--- src/rtl/alu_wide_sequencer.sv ---
// rtl/alu_wide_sequencer.sv - 32-bit operations sequenced as two passes over a shared 16-bit ALU
module alu_wide_sequencer (
   input  logic        clk,
   input  logic        rst,
   input  logic        req_valid,
   output logic        req_ready,
   input  logic [2:0]  req_func,
   input  logic [31:0] req_a,
   input  logic [31:0] req_b,
   input  logic        req_cin,
   output logic        rsp_valid,
   input  logic        rsp_ready,
   output logic [31:0] rsp_s,
   output logic [3:0]  rsp_cvzn,
   output logic [15:0] alu_a,
   output logic [15:0] alu_b,
   output logic        alu_cin,
   output logic [2:0]  alu_op_type,
   output logic [2:0]  alu_func,
   output logic [2:0]  alu_shift,
   input  logic [15:0] alu_s,
   input  logic [3:0]  alu_cvzn
);

   typedef enum logic [1:0] {IDLE, LO, HI, DONE} state_t;

   state_t      state_q, state_d;
   logic [31:0] a_q, a_d, b_q, b_d, s_q, s_d;
   logic [2:0]  func_q, func_d;
   logic        cin_q, cin_d, c_lo_q, c_lo_d, z_lo_q, z_lo_d;
   logic [3:0]  cvzn_q, cvzn_d;

   assign alu_shift = 3'b000;
   assign rsp_s     = s_q;
   assign rsp_cvzn  = cvzn_q;

   always_comb begin
      state_d     = state_q;
      a_d         = a_q;
      b_d         = b_q;
      func_d      = func_q;
      cin_d       = cin_q;
      s_d         = s_q;
      cvzn_d      = cvzn_q;
      c_lo_d      = c_lo_q;
      z_lo_d      = z_lo_q;
      req_ready   = 1'b0;
      rsp_valid   = 1'b0;
      alu_a       = 16'h0000;
      alu_b       = 16'h0000;
      alu_cin     = 1'b0;
      alu_op_type = 3'b000;
      alu_func    = 3'b000;
      case (state_q)
         IDLE: begin
            req_ready = 1'b1;
            if (req_valid) begin
               a_d     = req_a;
               b_d     = req_b;
               func_d  = req_func;
               cin_d   = req_cin;
               state_d = LO;
            end
         end
         LO: begin
            alu_a       = a_q[15:0];
            alu_b       = b_q[15:0];
            alu_op_type = 3'b001;
            alu_func    = func_q;
            // Only ADC (5) and SBC (7) consume the external carry.
            alu_cin     = func_q[2] & func_q[0] & cin_q;
            s_d[15:0]   = alu_s;
            c_lo_d      = alu_cvzn[3];
            z_lo_d      = alu_cvzn[1];
            state_d     = HI;
         end
         HI: begin
            alu_a       = a_q[31:16];
            alu_b       = b_q[31:16];
            alu_op_type = 3'b001;
            // Arithmetic high pass always chains: ADD/ADC -> ADC, SUB/SBC -> SBC.
            alu_func    = func_q[2] ? {func_q[2:1], 1'b1} : func_q;
            alu_cin     = func_q[2] & c_lo_q;
            s_d[31:16]  = alu_s;
            cvzn_d      = {alu_cvzn[3], alu_cvzn[2], z_lo_q & alu_cvzn[1], alu_cvzn[0]};
            state_d     = DONE;
         end
         DONE: begin
            rsp_valid = 1'b1;
            if (rsp_ready) state_d = IDLE;
         end
         default: state_d = IDLE;
      endcase
   end

   always_ff @(posedge clk or posedge rst) begin
      if (rst) begin
         state_q <= IDLE;
         a_q     <= 32'h0;
         b_q     <= 32'h0;
         func_q  <= 3'b000;
         cin_q   <= 1'b0;
         s_q     <= 32'h0;
         cvzn_q  <= 4'h0;
         c_lo_q  <= 1'b0;
         z_lo_q  <= 1'b0;
      end else begin
         state_q <= state_d;
         a_q     <= a_d;
         b_q     <= b_d;
         func_q  <= func_d;
         cin_q   <= cin_d;
         s_q     <= s_d;
         cvzn_q  <= cvzn_d;
         c_lo_q  <= c_lo_d;
         z_lo_q  <= z_lo_d;
      end
   end

endmodule

--- config.mk ---
export PLATFORM = asap7
export DESIGN_NAME = alu_wide_sequencer
export DESIGN_NICKNAME = d
export VERILOG_FILES = /design/src/rtl/alu_wide_sequencer.sv
export SDC_FILE = /design/constraint.sdc
export NUM_CORES = 1
export LEC_CHECK = 0
export BUFFER_PORTS_ARGS = -buffer_cell BUFx2_ASAP7_75t_R
export CAP_MARGIN = 20
export CELL_PAD_IN_SITES_DETAIL_PLACEMENT = 1
export CELL_PAD_IN_SITES_GLOBAL_PLACEMENT = 1
export CORE_MARGIN = 1.2
export CORE_UTILIZATION = 43
export CORNER = TC
export CTS_BUF_LIST = BUFx4_ASAP7_75t_R
export DETAILED_ROUTE_END_ITERATION = 6
export GPL_TIMING_DRIVEN = 0
export PLACE_DENSITY = 0.88
export SLEW_MARGIN = 20
export SYNTH_ARGS = -nofsm -noshare
export SYNTH_HDL_FRONTEND = slang
export SYNTH_SLANG_ARGS = --single-unit
--- constraint.sdc ---
# times in ps, capacitances in fF
create_clock -name clk -period 385 [get_ports clk]
set_input_delay 19.25 -clock clk [delete_from_list [all_inputs] [get_ports clk]]
set_output_delay 19.25 -clock clk [all_outputs]
set_load 3 [all_outputs]
==> metrics.log, run 1 <==
[metrics] cell area after synthesis: 72.8 µm²
[metrics] Syn Inst Count: 451
[metrics] period utilization: 0.892
[metrics] arrival time at the worst endpoint: 324 ps
[metrics] synth warn: 1
[metrics] Detail Placement HPWL: 1.48 mm
[metrics] area grow syn2layout: 48.8%
[metrics] kind of path behind the tightest hold check: in2reg
[metrics] overall die width: 15.4 µm
[metrics] Tot Pwr: 1950 µW
[metrics] Pleak: 0.0763 µW
[metrics] number of buffers inserted for hold repair after clock tree synthesis: 169
[metrics] distinct cell type count after synthesis: 21
[metrics] Worst Path Max Fanout: 10
[metrics] residual antenna-violating net count after detailed routing: 0
[metrics] source-to-sink clock delay at the later pin of the worst-skew pair: 65 ps
[metrics] Die Span Y: 15.4 µm
[metrics] count of endpoints failing hold in the final timing report: 0
[metrics] final cell count without fillers: 1027
[metrics] commonest cells in the synthesized netlist: DFFASRHQNx1 (108), OA21x2 (106), NAND2x1 (69)
[metrics] number of max-capacitance violations reported: 0
[metrics] count of clock tree sinks: 108
[metrics] total grt overflow: 0
[metrics] Worst Slack Setup Final: 41.6 ps
[metrics] worst vdd rail ir drop: 4.79 mV
[metrics] dpl ws: 114 ps
[metrics] Antenna Cells: 0
[metrics] endpoints failing setup: 0
[metrics] count of buffers added by post-CTS timing repair for setup: 0
[metrics] DRC violation count after routing: 0
[metrics] Gates resized, CTS repair: 0
[metrics] placement row count: 47
[metrics] most area-consuming cells after synthesis: DFFASRHQNx1 (56%), OA21x2 (15%), NAND2x1 (8.3%)
[metrics] initial core utilization: 0.443
[metrics] CTS tree: done
[metrics] mean instance size in the synthesized netlist: 0.161 µm²
[metrics] ratio of cells with drive above 1 in the final layout: 0.561
[metrics] setup repair after global routing missed its margin: false
[metrics] routed wire length: 2.52 mm
[metrics] FFs w/ async S/R, synth: 1.00
[metrics] synthesized flop and latch total: 108
[metrics] transition time of the tightest slew-check pin: 74.8 ps
[metrics] htree depth: 3
[metrics] DR iter-0 viols: 158
[metrics] sequential-to-total area share from yosys stat: 0.562
[metrics] TritonCTS Buffers: 9
[metrics] post-route minimum period: 343 ps
[metrics] prevailing post-synth register cell: DFFASRHQNx1
[metrics] detailed-routed wire length on M4: 283 µm
[metrics] wire length on M2: 810 µm
[metrics] Placed Instances: 824
[metrics] core box area: 164 µm²
[metrics] post-route core utilization: 0.659
[metrics] via count of the first global-routing pass: 6471
[metrics] area share of the largest cell type after synthesis: 0.562
[metrics] mean number of vias per cell: 6.46
[metrics] fillcell total: 1331
[metrics] area occupied by multi-input gates: 26.8 µm²
[metrics] wire length of the first global-routing pass: 3.63 mm
[metrics] clock-pin transition on the worst setup and hold timing paths: 32 ps
[metrics] worst setup path category: reg2out
[metrics] kind of end point of the critical path: output port
[metrics] Final Skew: 3.21 ps
[metrics] GPL Wtd Cong: 0.560
[metrics] Slew Limit Headroom: 0.766
[metrics] most numerous cell in the Yosys netlist: DFFASRHQNx1
[metrics] length of the first detailed-routing pass in iterations: 3
[metrics] drt wl/cell: 2.45 µm
[metrics] total M3 wirelength after detailed routing: 1.33 mm
[metrics] fin. max-slew vios: 0
[metrics] Buffers on Ports: 166
[metrics] library cell used as clock root buffer: BUFx4
[metrics] cell type contributing the most total cell area after synthesis: DFFASRHQNx1
[metrics] hold path depth: 4
[metrics] via total after detailed routing: 6638
[metrics] worst endpoint required time: 366 ps
[metrics] power density over the cells: 18000 mW/mm²
[metrics] logic depth of the worst register-to-register path: 5
[metrics] pin count of the biggest net entering global routing: 46
[metrics] hold_ws: 2.98 ps
[metrics] clock buffer depth: 2
[metrics] I/O Pins: 172
[metrics] crit path launch type: flop
[metrics] die area: 238 µm²
[metrics] outcome: finished clean
[metrics] Register Area: 40.9 µm²
[metrics] nets: 1020
[metrics] GR Util All Layers: 0.119
[metrics] Highest Clock Rate: 2910 MHz
cells in the final DEF, fill, tap and decap left out:
| cell | netlist | final |
|---|---|---|
| TIEHIx1 | 1 | 108 |
| OA21x2 | 106 | 106 |
| INVx2 | 1 | 5 |
| NOR2x1 | 1 | 1 |
| BUFx16f | 0 | 1 |
| BUFx4 | 0 | 10 |
| INVx1 | 39 | 38 |
| INVx4 | 0 | 1 |
| OAI21x1 | 3 | 3 |
| BUFx3 | 12 | 12 |
| BUFx24 | 0 | 1 |
| AND2x2 | 1 | 1 |
| AO21x1 | 38 | 38 |
| BUFx2 | 26 | 379 |
| AOI21x1 | 4 | 4 |
| AND4x1 | 1 | 1 |
| DFFASRHQNx1 | 108 | 108 |
| NAND3x2 | 1 | 1 |
| BUFx6f | 2 | 2 |
| OR3x1 | 2 | 2 |
| NAND2x1 | 69 | 69 |
| INVx3 | 0 | 1 |
| TIELOx1 | 1 | 5 |
| OR4x1 | 1 | 1 |
| NAND2x2 | 2 | 2 |
| INVx5 | 0 | 1 |
| OAI22x1 | 32 | 32 |
cell families after synthesis:
group	synth area share
other cells	0.00120
flops	0.562
simple gates	0.0985
buf+inv	0.0687
compound gates	0.269
metal layers:
metal / up-vias / part of all wire / GRT usage
M1: 2336 / - / -
M2: 3634 / 0.32 / 0.242
M3: 573 / 0.53 / 0.259
M4: 95 / 0.11 / 0.0378
M5: 0 / 0.040 / 0.0392
M6: 0 / 0 / 0
M7: - / 0 / 0
worst max-delay path, stage by stage, from the launching register on:
cell and delay, ps:
DFFASRHQNx1 65, BUFx6f 27, INVx2 20, NAND2x2 25, BUFx2 49, NAND2x1 24, BUFx2 21, BUFx2 22
final timing paths:
check / start / to / slack [ps]
max: state_q[1] / alu_op_type[0] / 42
min: req_b[14] / b_q[14] / 3
max reg2reg: state_q[0] / a_q[18] / 142
min reg2reg: cin_q / cin_q / 70
max in group asynchronous: rst / state_q[0] / 297
min in group asynchronous: rst / a_q[11] / 10
stage by stage:
stage                     setup TNS [ps]  cell area [µm²]
after floorplan                        0             77.7
after global placement              -695             92.5
after detailed placement               0             93.3
after CTS                              0              107
after global routing                   0              108
final                                  0              108
registers in the layout (all words and copies together), names as in the netlist:
register	flops
b_q	32
a_q	32
c_lo_q	1
func_q	3
state_q	2
cin_q	1
rsp_s	32
rsp_cvzn	4
z_lo_q	1
final cells by class:
type | count | share of cell area
Tie cell | 113 | 0.0456
Tap cell | 94 | 0.0253
Sequential cell | 108 | 0.378
Timing Repair Buffer | 355 | 0.244
Clock buffer | 10 | 0.00942
Multi-Input combinational cell | 261 | 0.247
Buffer | 40 | 0.0299
Clock inverter | 6 | 0.00377
Inverter | 40 | 0.0167
power by group:
group	switching, µW	total, µW	internal [µW]
clock network	113	166	52.6
logic	576	1090	510
registers	120	695	575
total	809	1950	1140
Note: power is estimated with default switching activity, not from simulation.
==> run 2, diff against run 1 <==
--- a/config.mk
+++ b/config.mk
@@ -10,12 +10,13 @@
 export CELL_PAD_IN_SITES_DETAIL_PLACEMENT = 1
 export CELL_PAD_IN_SITES_GLOBAL_PLACEMENT = 1
 export CORE_MARGIN = 1.2
-export CORE_UTILIZATION = 43
+export CORE_UTILIZATION = 39
 export CORNER = TC
 export CTS_BUF_LIST = BUFx4_ASAP7_75t_R
 export DETAILED_ROUTE_END_ITERATION = 6
 export GPL_TIMING_DRIVEN = 0
-export PLACE_DENSITY = 0.88
+export HOLD_SLACK_MARGIN = 12.0
+export PLACE_DENSITY = 0.85
 export SLEW_MARGIN = 20
 export SYNTH_ARGS = -nofsm -noshare
 export SYNTH_HDL_FRONTEND = slang
==> constraint.sdc (replaced) <==
# times in ps, capacitances in fF
create_clock -name clk -period 307 [get_ports clk]
set_input_delay 15.35 -clock clk [delete_from_list [all_inputs] [get_ports clk]]
set_output_delay 15.35 -clock clk [all_outputs]
set_load 3 [all_outputs]
==> metrics.log, run 2 (synthesis gave the netlist of run 1 again) <==
[metrics] die area: 258 µm²
[metrics] relative contribution of the clock network to total power: 0.075
[metrics] register-to-register setup slack: 28 ps
[metrics] placement row count: 50
[metrics] design area: 118 µm²
[metrics] final cell count without fillers: 1157
[metrics] initial core utilization: 0.396
[metrics] period utilization: 0.959
[metrics] DRC violation count after routing: 0
[metrics] commonest non-fill, non-tap cell in the layout: BUFx2
[metrics] GR Util All Layers: 0.106
[metrics] area grow syn2layout: 62.4%
[metrics] Worst Slack Setup Final: 12.5 ps
[metrics] Worst Path Max Fanout: 10
[metrics] crit path launch type: flop
[metrics] routed wire length: 2.76 mm
[metrics] nets: 1144
[metrics] endpoints failing setup: 0
[metrics] net switching power figure: 1090 µW
[metrics] htree depth: 3
[metrics] startpoint of the worst hold path: req_b[17]
[metrics] drt wl/cell: 2.39 µm
[metrics] power density over the cells: 22900 mW/mm²
[metrics] mean number of vias per cell: 6.25
[metrics] worst setup path category: reg2out
[metrics] DR iter-0 viols: 173
[metrics] Worst Hold Path EP: b_q[17]
[metrics] total grt overflow: 0
[metrics] clock buffer depth: 2
[metrics] combinational group share of total power: 0.604
[metrics] outcome: finished clean
[metrics] Final Skew: 4.04 ps
[metrics] kind of end point of the critical path: output port
[metrics] ratio of cells with drive above 1 in the final layout: 0.613
[metrics] number of max-capacitance violations reported: 0
[metrics] hold path depth: 5
[metrics] CTS tree: done
[metrics] fin. max-slew vios: 0
[metrics] setup repair after global routing missed its margin: false
[metrics] TritonCTS Buffers: 9
[metrics] library cell used as clock root buffer: BUFx4
[metrics] source-to-sink clock delay at the later pin of the worst-skew pair: 67 ps
[metrics] logic depth of the worst register-to-register path: 7
[metrics] Pleak: 0.0873 µW
[metrics] internal power consumption: 1620 µW
[metrics] pin count of the biggest net entering global routing: 46
[metrics] length of the first detailed-routing pass in iterations: 4
[metrics] kind of path behind the tightest hold check: in2reg
[metrics] Highest Clock Rate: 3400 MHz
[metrics] Placed Instances: 830
[metrics] switching fraction of total power: 0.402
[metrics] proportion of power drawn by flip-flops and latches: 0.321
[metrics] I/O Pins: 172
[metrics] dpl ws: 40.4 ps
[metrics] Tot Pwr: 2710 µW
[metrics] Slew Limit Headroom: 0.568
[metrics] Detail Placement HPWL: 1.50 mm
[metrics] overall die width: 16.1 µm
[metrics] core box area: 184 µm²
[metrics] wire length of the first global-routing pass: 3.49 mm
[metrics] capturing point of the worst reg2reg path: a_q[16]
[metrics] residual antenna-violating net count after detailed routing: 0
[metrics] area post-placement: 93.5 µm²
[metrics] worst endpoint required time: 292 ps
[metrics] Antenna Cells: 0
[metrics] Buffers on Ports: 166
[metrics] worst vdd rail ir drop: 5.46 mV
[metrics] clock-pin transition on the worst setup and hold timing paths: 34 ps
[metrics] transition time of the tightest slew-check pin: 138 ps
[metrics] count of clock tree sinks: 108
[metrics] arrival time at the worst endpoint: 279 ps
[metrics] most frequent cells in the layout: BUFx2 (489), DFFASRHQNx1 (108), TIEHIx1 (108)
[metrics] launching point of the worst reg2reg path: state_q[1]
[metrics] via count of the first global-routing pass: 6339
[metrics] count of endpoints failing hold in the final timing report: 0
[metrics] via total after detailed routing: 7226
[metrics] post-route minimum period: 294 ps
[metrics] GPL Wtd Cong: 0.559
[metrics] Die Span Y: 16.1 µm
run 2: cell count changes in the layout (fill, tap and decap cells not counted), moves of 2 or more:
cell	delta
BUFx2	+110
BUFx3	+5
BUFx4f	+2
BUFx6f	+7
INVx4	+2
run 2: metal layers:
metal | track usage | wire length (µm)
M3 | 0.232 | 1520
M7 | 0 | 0
M5 | 0.0276 | 90
M2 | 0.215 | 833
M4 | 0.0423 | 315
M6 | 0 | 0
run 2: worst max path at each step:
stage,depth (start not counted),to,slack [ps],startpoint
floorplan,1,a_q[0],4,rst
global placement,2,b_q[4],-84,rst
detailed placement,7,alu_op_type[0],40,state_q[1]
CTS,7,alu_op_type[0],0.5,state_q[0]
global route,7,alu_op_type[0],1,state_q[1]
finish,6,alu_func[0],13,state_q[1]
run 2: repair_timing:
action | in CTS | in global routing
gates resized for setup | 11 | 14
setup endpoints to repair | 36 | 34
endpoints found under the hold margin | 216 | 59
setup buffers | 2 | 6
gates cloned | 0 | 2
pin swaps | 2 | 2
hold buffers | 172 | 129
run 2: cell type report:
type	count	area [µm²]
Timing Repair Buffer	479	35.7
Inverter	40	1.85
Tap cell	100	2.92
Fill cell	1498	65.4
Multi-Input combinational cell	261	26.8
Buffer	40	3.76
Sequential cell	108	40.9
Clock inverter	7	0.452
Tie cell	113	4.94
Clock buffer	9	0.919
run 2: critical path, stage by stage, from the launching register on:
cell and delay, ps:
DFFASRHQNx1 64, BUFx6f 24, INVx4 11, BUFx2 34
OR3x1 38, OAI21x1 11, BUFx2 27
run 2: power by group through the flow:
stage | Sequential (µW) | Clock, µW | Combinational [µW]
final | 870 | 203 | 1640
after CTS | 859 | 199 | 1450
after global placement | 873 | 0 | 1270
after floorplan | 859 | 0 | 960
after detailed placement | 874 | 0 | 1290
after global routing | 880 | 215 | 1700
run 2: through the flow:
stage	hold WS (ps)	util	setup TNS, ps
5_1_grt	11.0	0.644	0
6_report	14.8	0.644	0
3_5_place_dp	34.5	0.509	0
2_1_floorplan	11.8	-	0
3_3_place_gp	34.6	0.505	-8769
4_1_cts	-34.7	0.587	0
==> run 3, diff against run 2 <==
--- a/config.mk
+++ b/config.mk
@@ -5,18 +5,19 @@
 export SDC_FILE = /design/constraint.sdc
 export NUM_CORES = 1
 export LEC_CHECK = 0
-export BUFFER_PORTS_ARGS = -buffer_cell BUFx2_ASAP7_75t_R
 export CAP_MARGIN = 20
 export CELL_PAD_IN_SITES_DETAIL_PLACEMENT = 1
 export CELL_PAD_IN_SITES_GLOBAL_PLACEMENT = 1
 export CORE_MARGIN = 1.2
-export CORE_UTILIZATION = 39
+export CORE_UTILIZATION = 46
 export CORNER = TC
 export CTS_BUF_LIST = BUFx4_ASAP7_75t_R
 export DETAILED_ROUTE_END_ITERATION = 6
+export DONT_BUFFER_PORTS = 1
 export GPL_TIMING_DRIVEN = 0
 export HOLD_SLACK_MARGIN = 12.0
-export PLACE_DENSITY = 0.85
+export PLACE_DENSITY = 0.84
+export REMOVE_ABC_BUFFERS = 1
 export SLEW_MARGIN = 20
 export SYNTH_ARGS = -nofsm -noshare
 export SYNTH_HDL_FRONTEND = slang
==> metrics.log, run 3 (synthesis gave the netlist of run 1 again) <==
[metrics] post-route minimum period: 309 ps
[metrics] overall die width: 15.0 µm
[metrics] source-to-sink clock delay at the later pin of the worst-skew pair: 67 ps
[metrics] wire length on M2: 804 µm
[metrics] ratio of cells with drive above 1 in the final layout: 0.542
[metrics] initial core utilization: 0.468
[metrics] Worst path most repeated cell: BUFx16f
[metrics] total grt overflow: 0
[metrics] htree depth: 3
[metrics] worst endpoint required time: 358 ps
[metrics] worst vdd rail ir drop: 6.48 mV
[metrics] count of endpoints failing hold in the final timing report: 26
[metrics] power density over the cells: 24200 mW/mm²
[metrics] arrival time at the worst endpoint: 360 ps
[metrics] slowest CP cell: DFFASRHQNx1
[metrics] combinational group share of total power: 0.585
[metrics] hold_ws: -33.7 ps
[metrics] Placed Instances: 628
[metrics] cell-by-cell trace of the critical path: BUFx6f -> BUFx4f -> NAND3x2 -> BUFx16f -> BUFx12f -> BUFx16f -> NAND2x1 -> OA21x2
[metrics] clock-pin transition on the worst setup and hold timing paths: 31 ps
[metrics] fin. max-slew vios: 0
[metrics] kind of end point of the critical path: flop
[metrics] relative contribution of the clock network to total power: 0.079
[metrics] detailed-routed wire length on M4: 412 µm
[metrics] kind of path behind the tightest hold check: in2reg
[metrics] wire length of the first global-routing pass: 3.06 mm
[metrics] Die Span Y: 15.0 µm
[metrics] period utilization: 1.01
[metrics] outcome: finished with violations
[metrics] Final Skew: 5.01 ps
[metrics] TritonCTS Buffers: 9
[metrics] endpoints failing setup: 4
[metrics] DRC violation count after routing: 0
[metrics] GR Util All Layers: 0.108
[metrics] area grow syn2layout: 49.5%
[metrics] length of the first detailed-routing pass in iterations: 4
[metrics] routed wire length: 2.77 mm
[metrics] residual antenna-violating net count after detailed routing: 0
[metrics] count of clock tree sinks: 108
[metrics] pin count of the biggest net entering global routing: 51
[metrics] Tot Pwr: 2630 µW
[metrics] net switching power figure: 1080 µW
[metrics] final cell count without fillers: 982
[metrics] Worst Path Max Fanout: 22
[metrics] Pleak: 0.0822 µW
[metrics] GPL Wtd Cong: 0.559
[metrics] nets: 978
[metrics] most frequent cells in the layout: BUFx2 (298), DFFASRHQNx1 (108), TIEHIx1 (108)
[metrics] Antenna Cells: 0
[metrics] clock buffer depth: 2
[metrics] I/O Pins: 172
[metrics] drt wl/cell: 2.82 µm
[metrics] Slew Limit Headroom: 0.662
[metrics] die area: 224 µm²
[metrics] Detail Placement HPWL: 1.21 mm
[metrics] CTS tree: done
[metrics] placement row count: 46
[metrics] Highest Clock Rate: 3240 MHz
[metrics] core box area: 156 µm²
[metrics] library cell used as clock root buffer: BUFx4
[metrics] switching fraction of total power: 0.409
[metrics] commonest non-fill, non-tap cell in the layout: BUFx2
[metrics] fillcell total: 1214
[metrics] transition time of the tightest slew-check pin: 108 ps
[metrics] total M3 wirelength after detailed routing: 1.45 mm
[metrics] violated checks: negative hold slack, negative setup slack
[metrics] mean number of vias per cell: 6.89
[metrics] worst setup path category: reg2reg
[metrics] via total after detailed routing: 6768
[metrics] proportion of power drawn by flip-flops and latches: 0.336
[metrics] via count of the first global-routing pass: 5508
[metrics] Worst Slack Setup Final: -1.66 ps
[metrics] crit path launch type: flop
[metrics] Buffers on Ports: 0
[metrics] DR iter-0 viols: 138
[metrics] number of max-capacitance violations reported: 0
[metrics] internal power consumption: 1550 µW
[metrics] maximum cell stage delay along the critical path: 79 ps
[run 3: cell count changes in the layout (fill, tap and decap cells not counted), sizes merged]
cell	before	now
INV	47	45
NAND2	71	72
BUF	528	362
[run 3: worst max-delay path, delay by kind of cell (launching register included)]
family	cells	cell delay, ps
simple gates	2	32
buf+inv	5	138
flops	1	79
compound gates	1	25
[run 3: power by group through the flow]
stage,registers [µW],clock network [µW],logic (µW)
final,884,208,1540
after global routing,890,219,1580
after CTS,860,203,1280
after detailed placement,906,0,1050
after global placement,903,0,986
after floorplan,886,0,891
[run 3: path summary, 6_finish.rpt]
path	startpoint	slack (ps)	cells past startpoint	to
worst max-delay path	state_q[0]	-2	8	a_q[15]
worst min-delay path	req_a[1]	-34	2	a_q[1]
min in group asynchronous	rst	18	5	b_q[20]
worst max register to register	state_q[0]	-2	8	a_q[15]
max in group asynchronous	rst	190	6	rsp_s[24]
worst min register to register	b_q[19]	73	2	b_q[19]
[run 3: metal layers]
metal  vias to the layer above  share of wire  global-route usage
M3                         716           0.52               0.225
M6                           0              0                   0
M1                        2252              -                   -
M7                           -              0                   0
M4                         109           0.15              0.0578
M5                           0          0.037              0.0374
M2                        3691           0.29               0.210
[run 3: what timing repair did]
item                                   CTS  global route
setup buffers                           12            25
gates resized for setup                  8            10
endpoints found under the hold margin  216            92
pin swaps                                4             8
gates cloned                             2             3
setup endpoints to repair              145            48
hold buffers                           134           164
[run 3: stage by stage]
| step | setup slack (ps) | setup TNS, ps | hold slack, ps | util | instance area, µm² |
|---|---|---|---|---|---|
| final | -1.66 | -2.62 | -33.7 | 0.700 | 109 |
| after global routing | -2.64 | -17.2 | -37.8 | 0.700 | 109 |
| after CTS | 0.622 | 0 | -50.2 | 0.603 | 93.8 |
| after detailed placement | -190 | -15043 | 8.77 | 0.521 | 81.1 |
| after global placement | -271 | -41999 | 12.5 | 0.496 | 77.1 |
| after floorplan | -192 | -23013 | 11.8 | - | 74.4 |
[run 3: final cells by class]
type / instances / area (µm²) / area share
sequential: 108 / 40.9 / 0.376
tie: 113 / 4.94 / 0.0454
inverter: 40 / 1.88 / 0.0173
tap: 92 / 2.68 / 0.0246
timing repair buffer: 350 / 29.9 / 0.275
clock inverter: 3 / 0.190 / 0.00174
multi-input combinational: 262 / 27.0 / 0.248
timing repair inverter: 2 / 0.117 / 0.00107
clock buffer: 12 / 1.22 / 0.0112
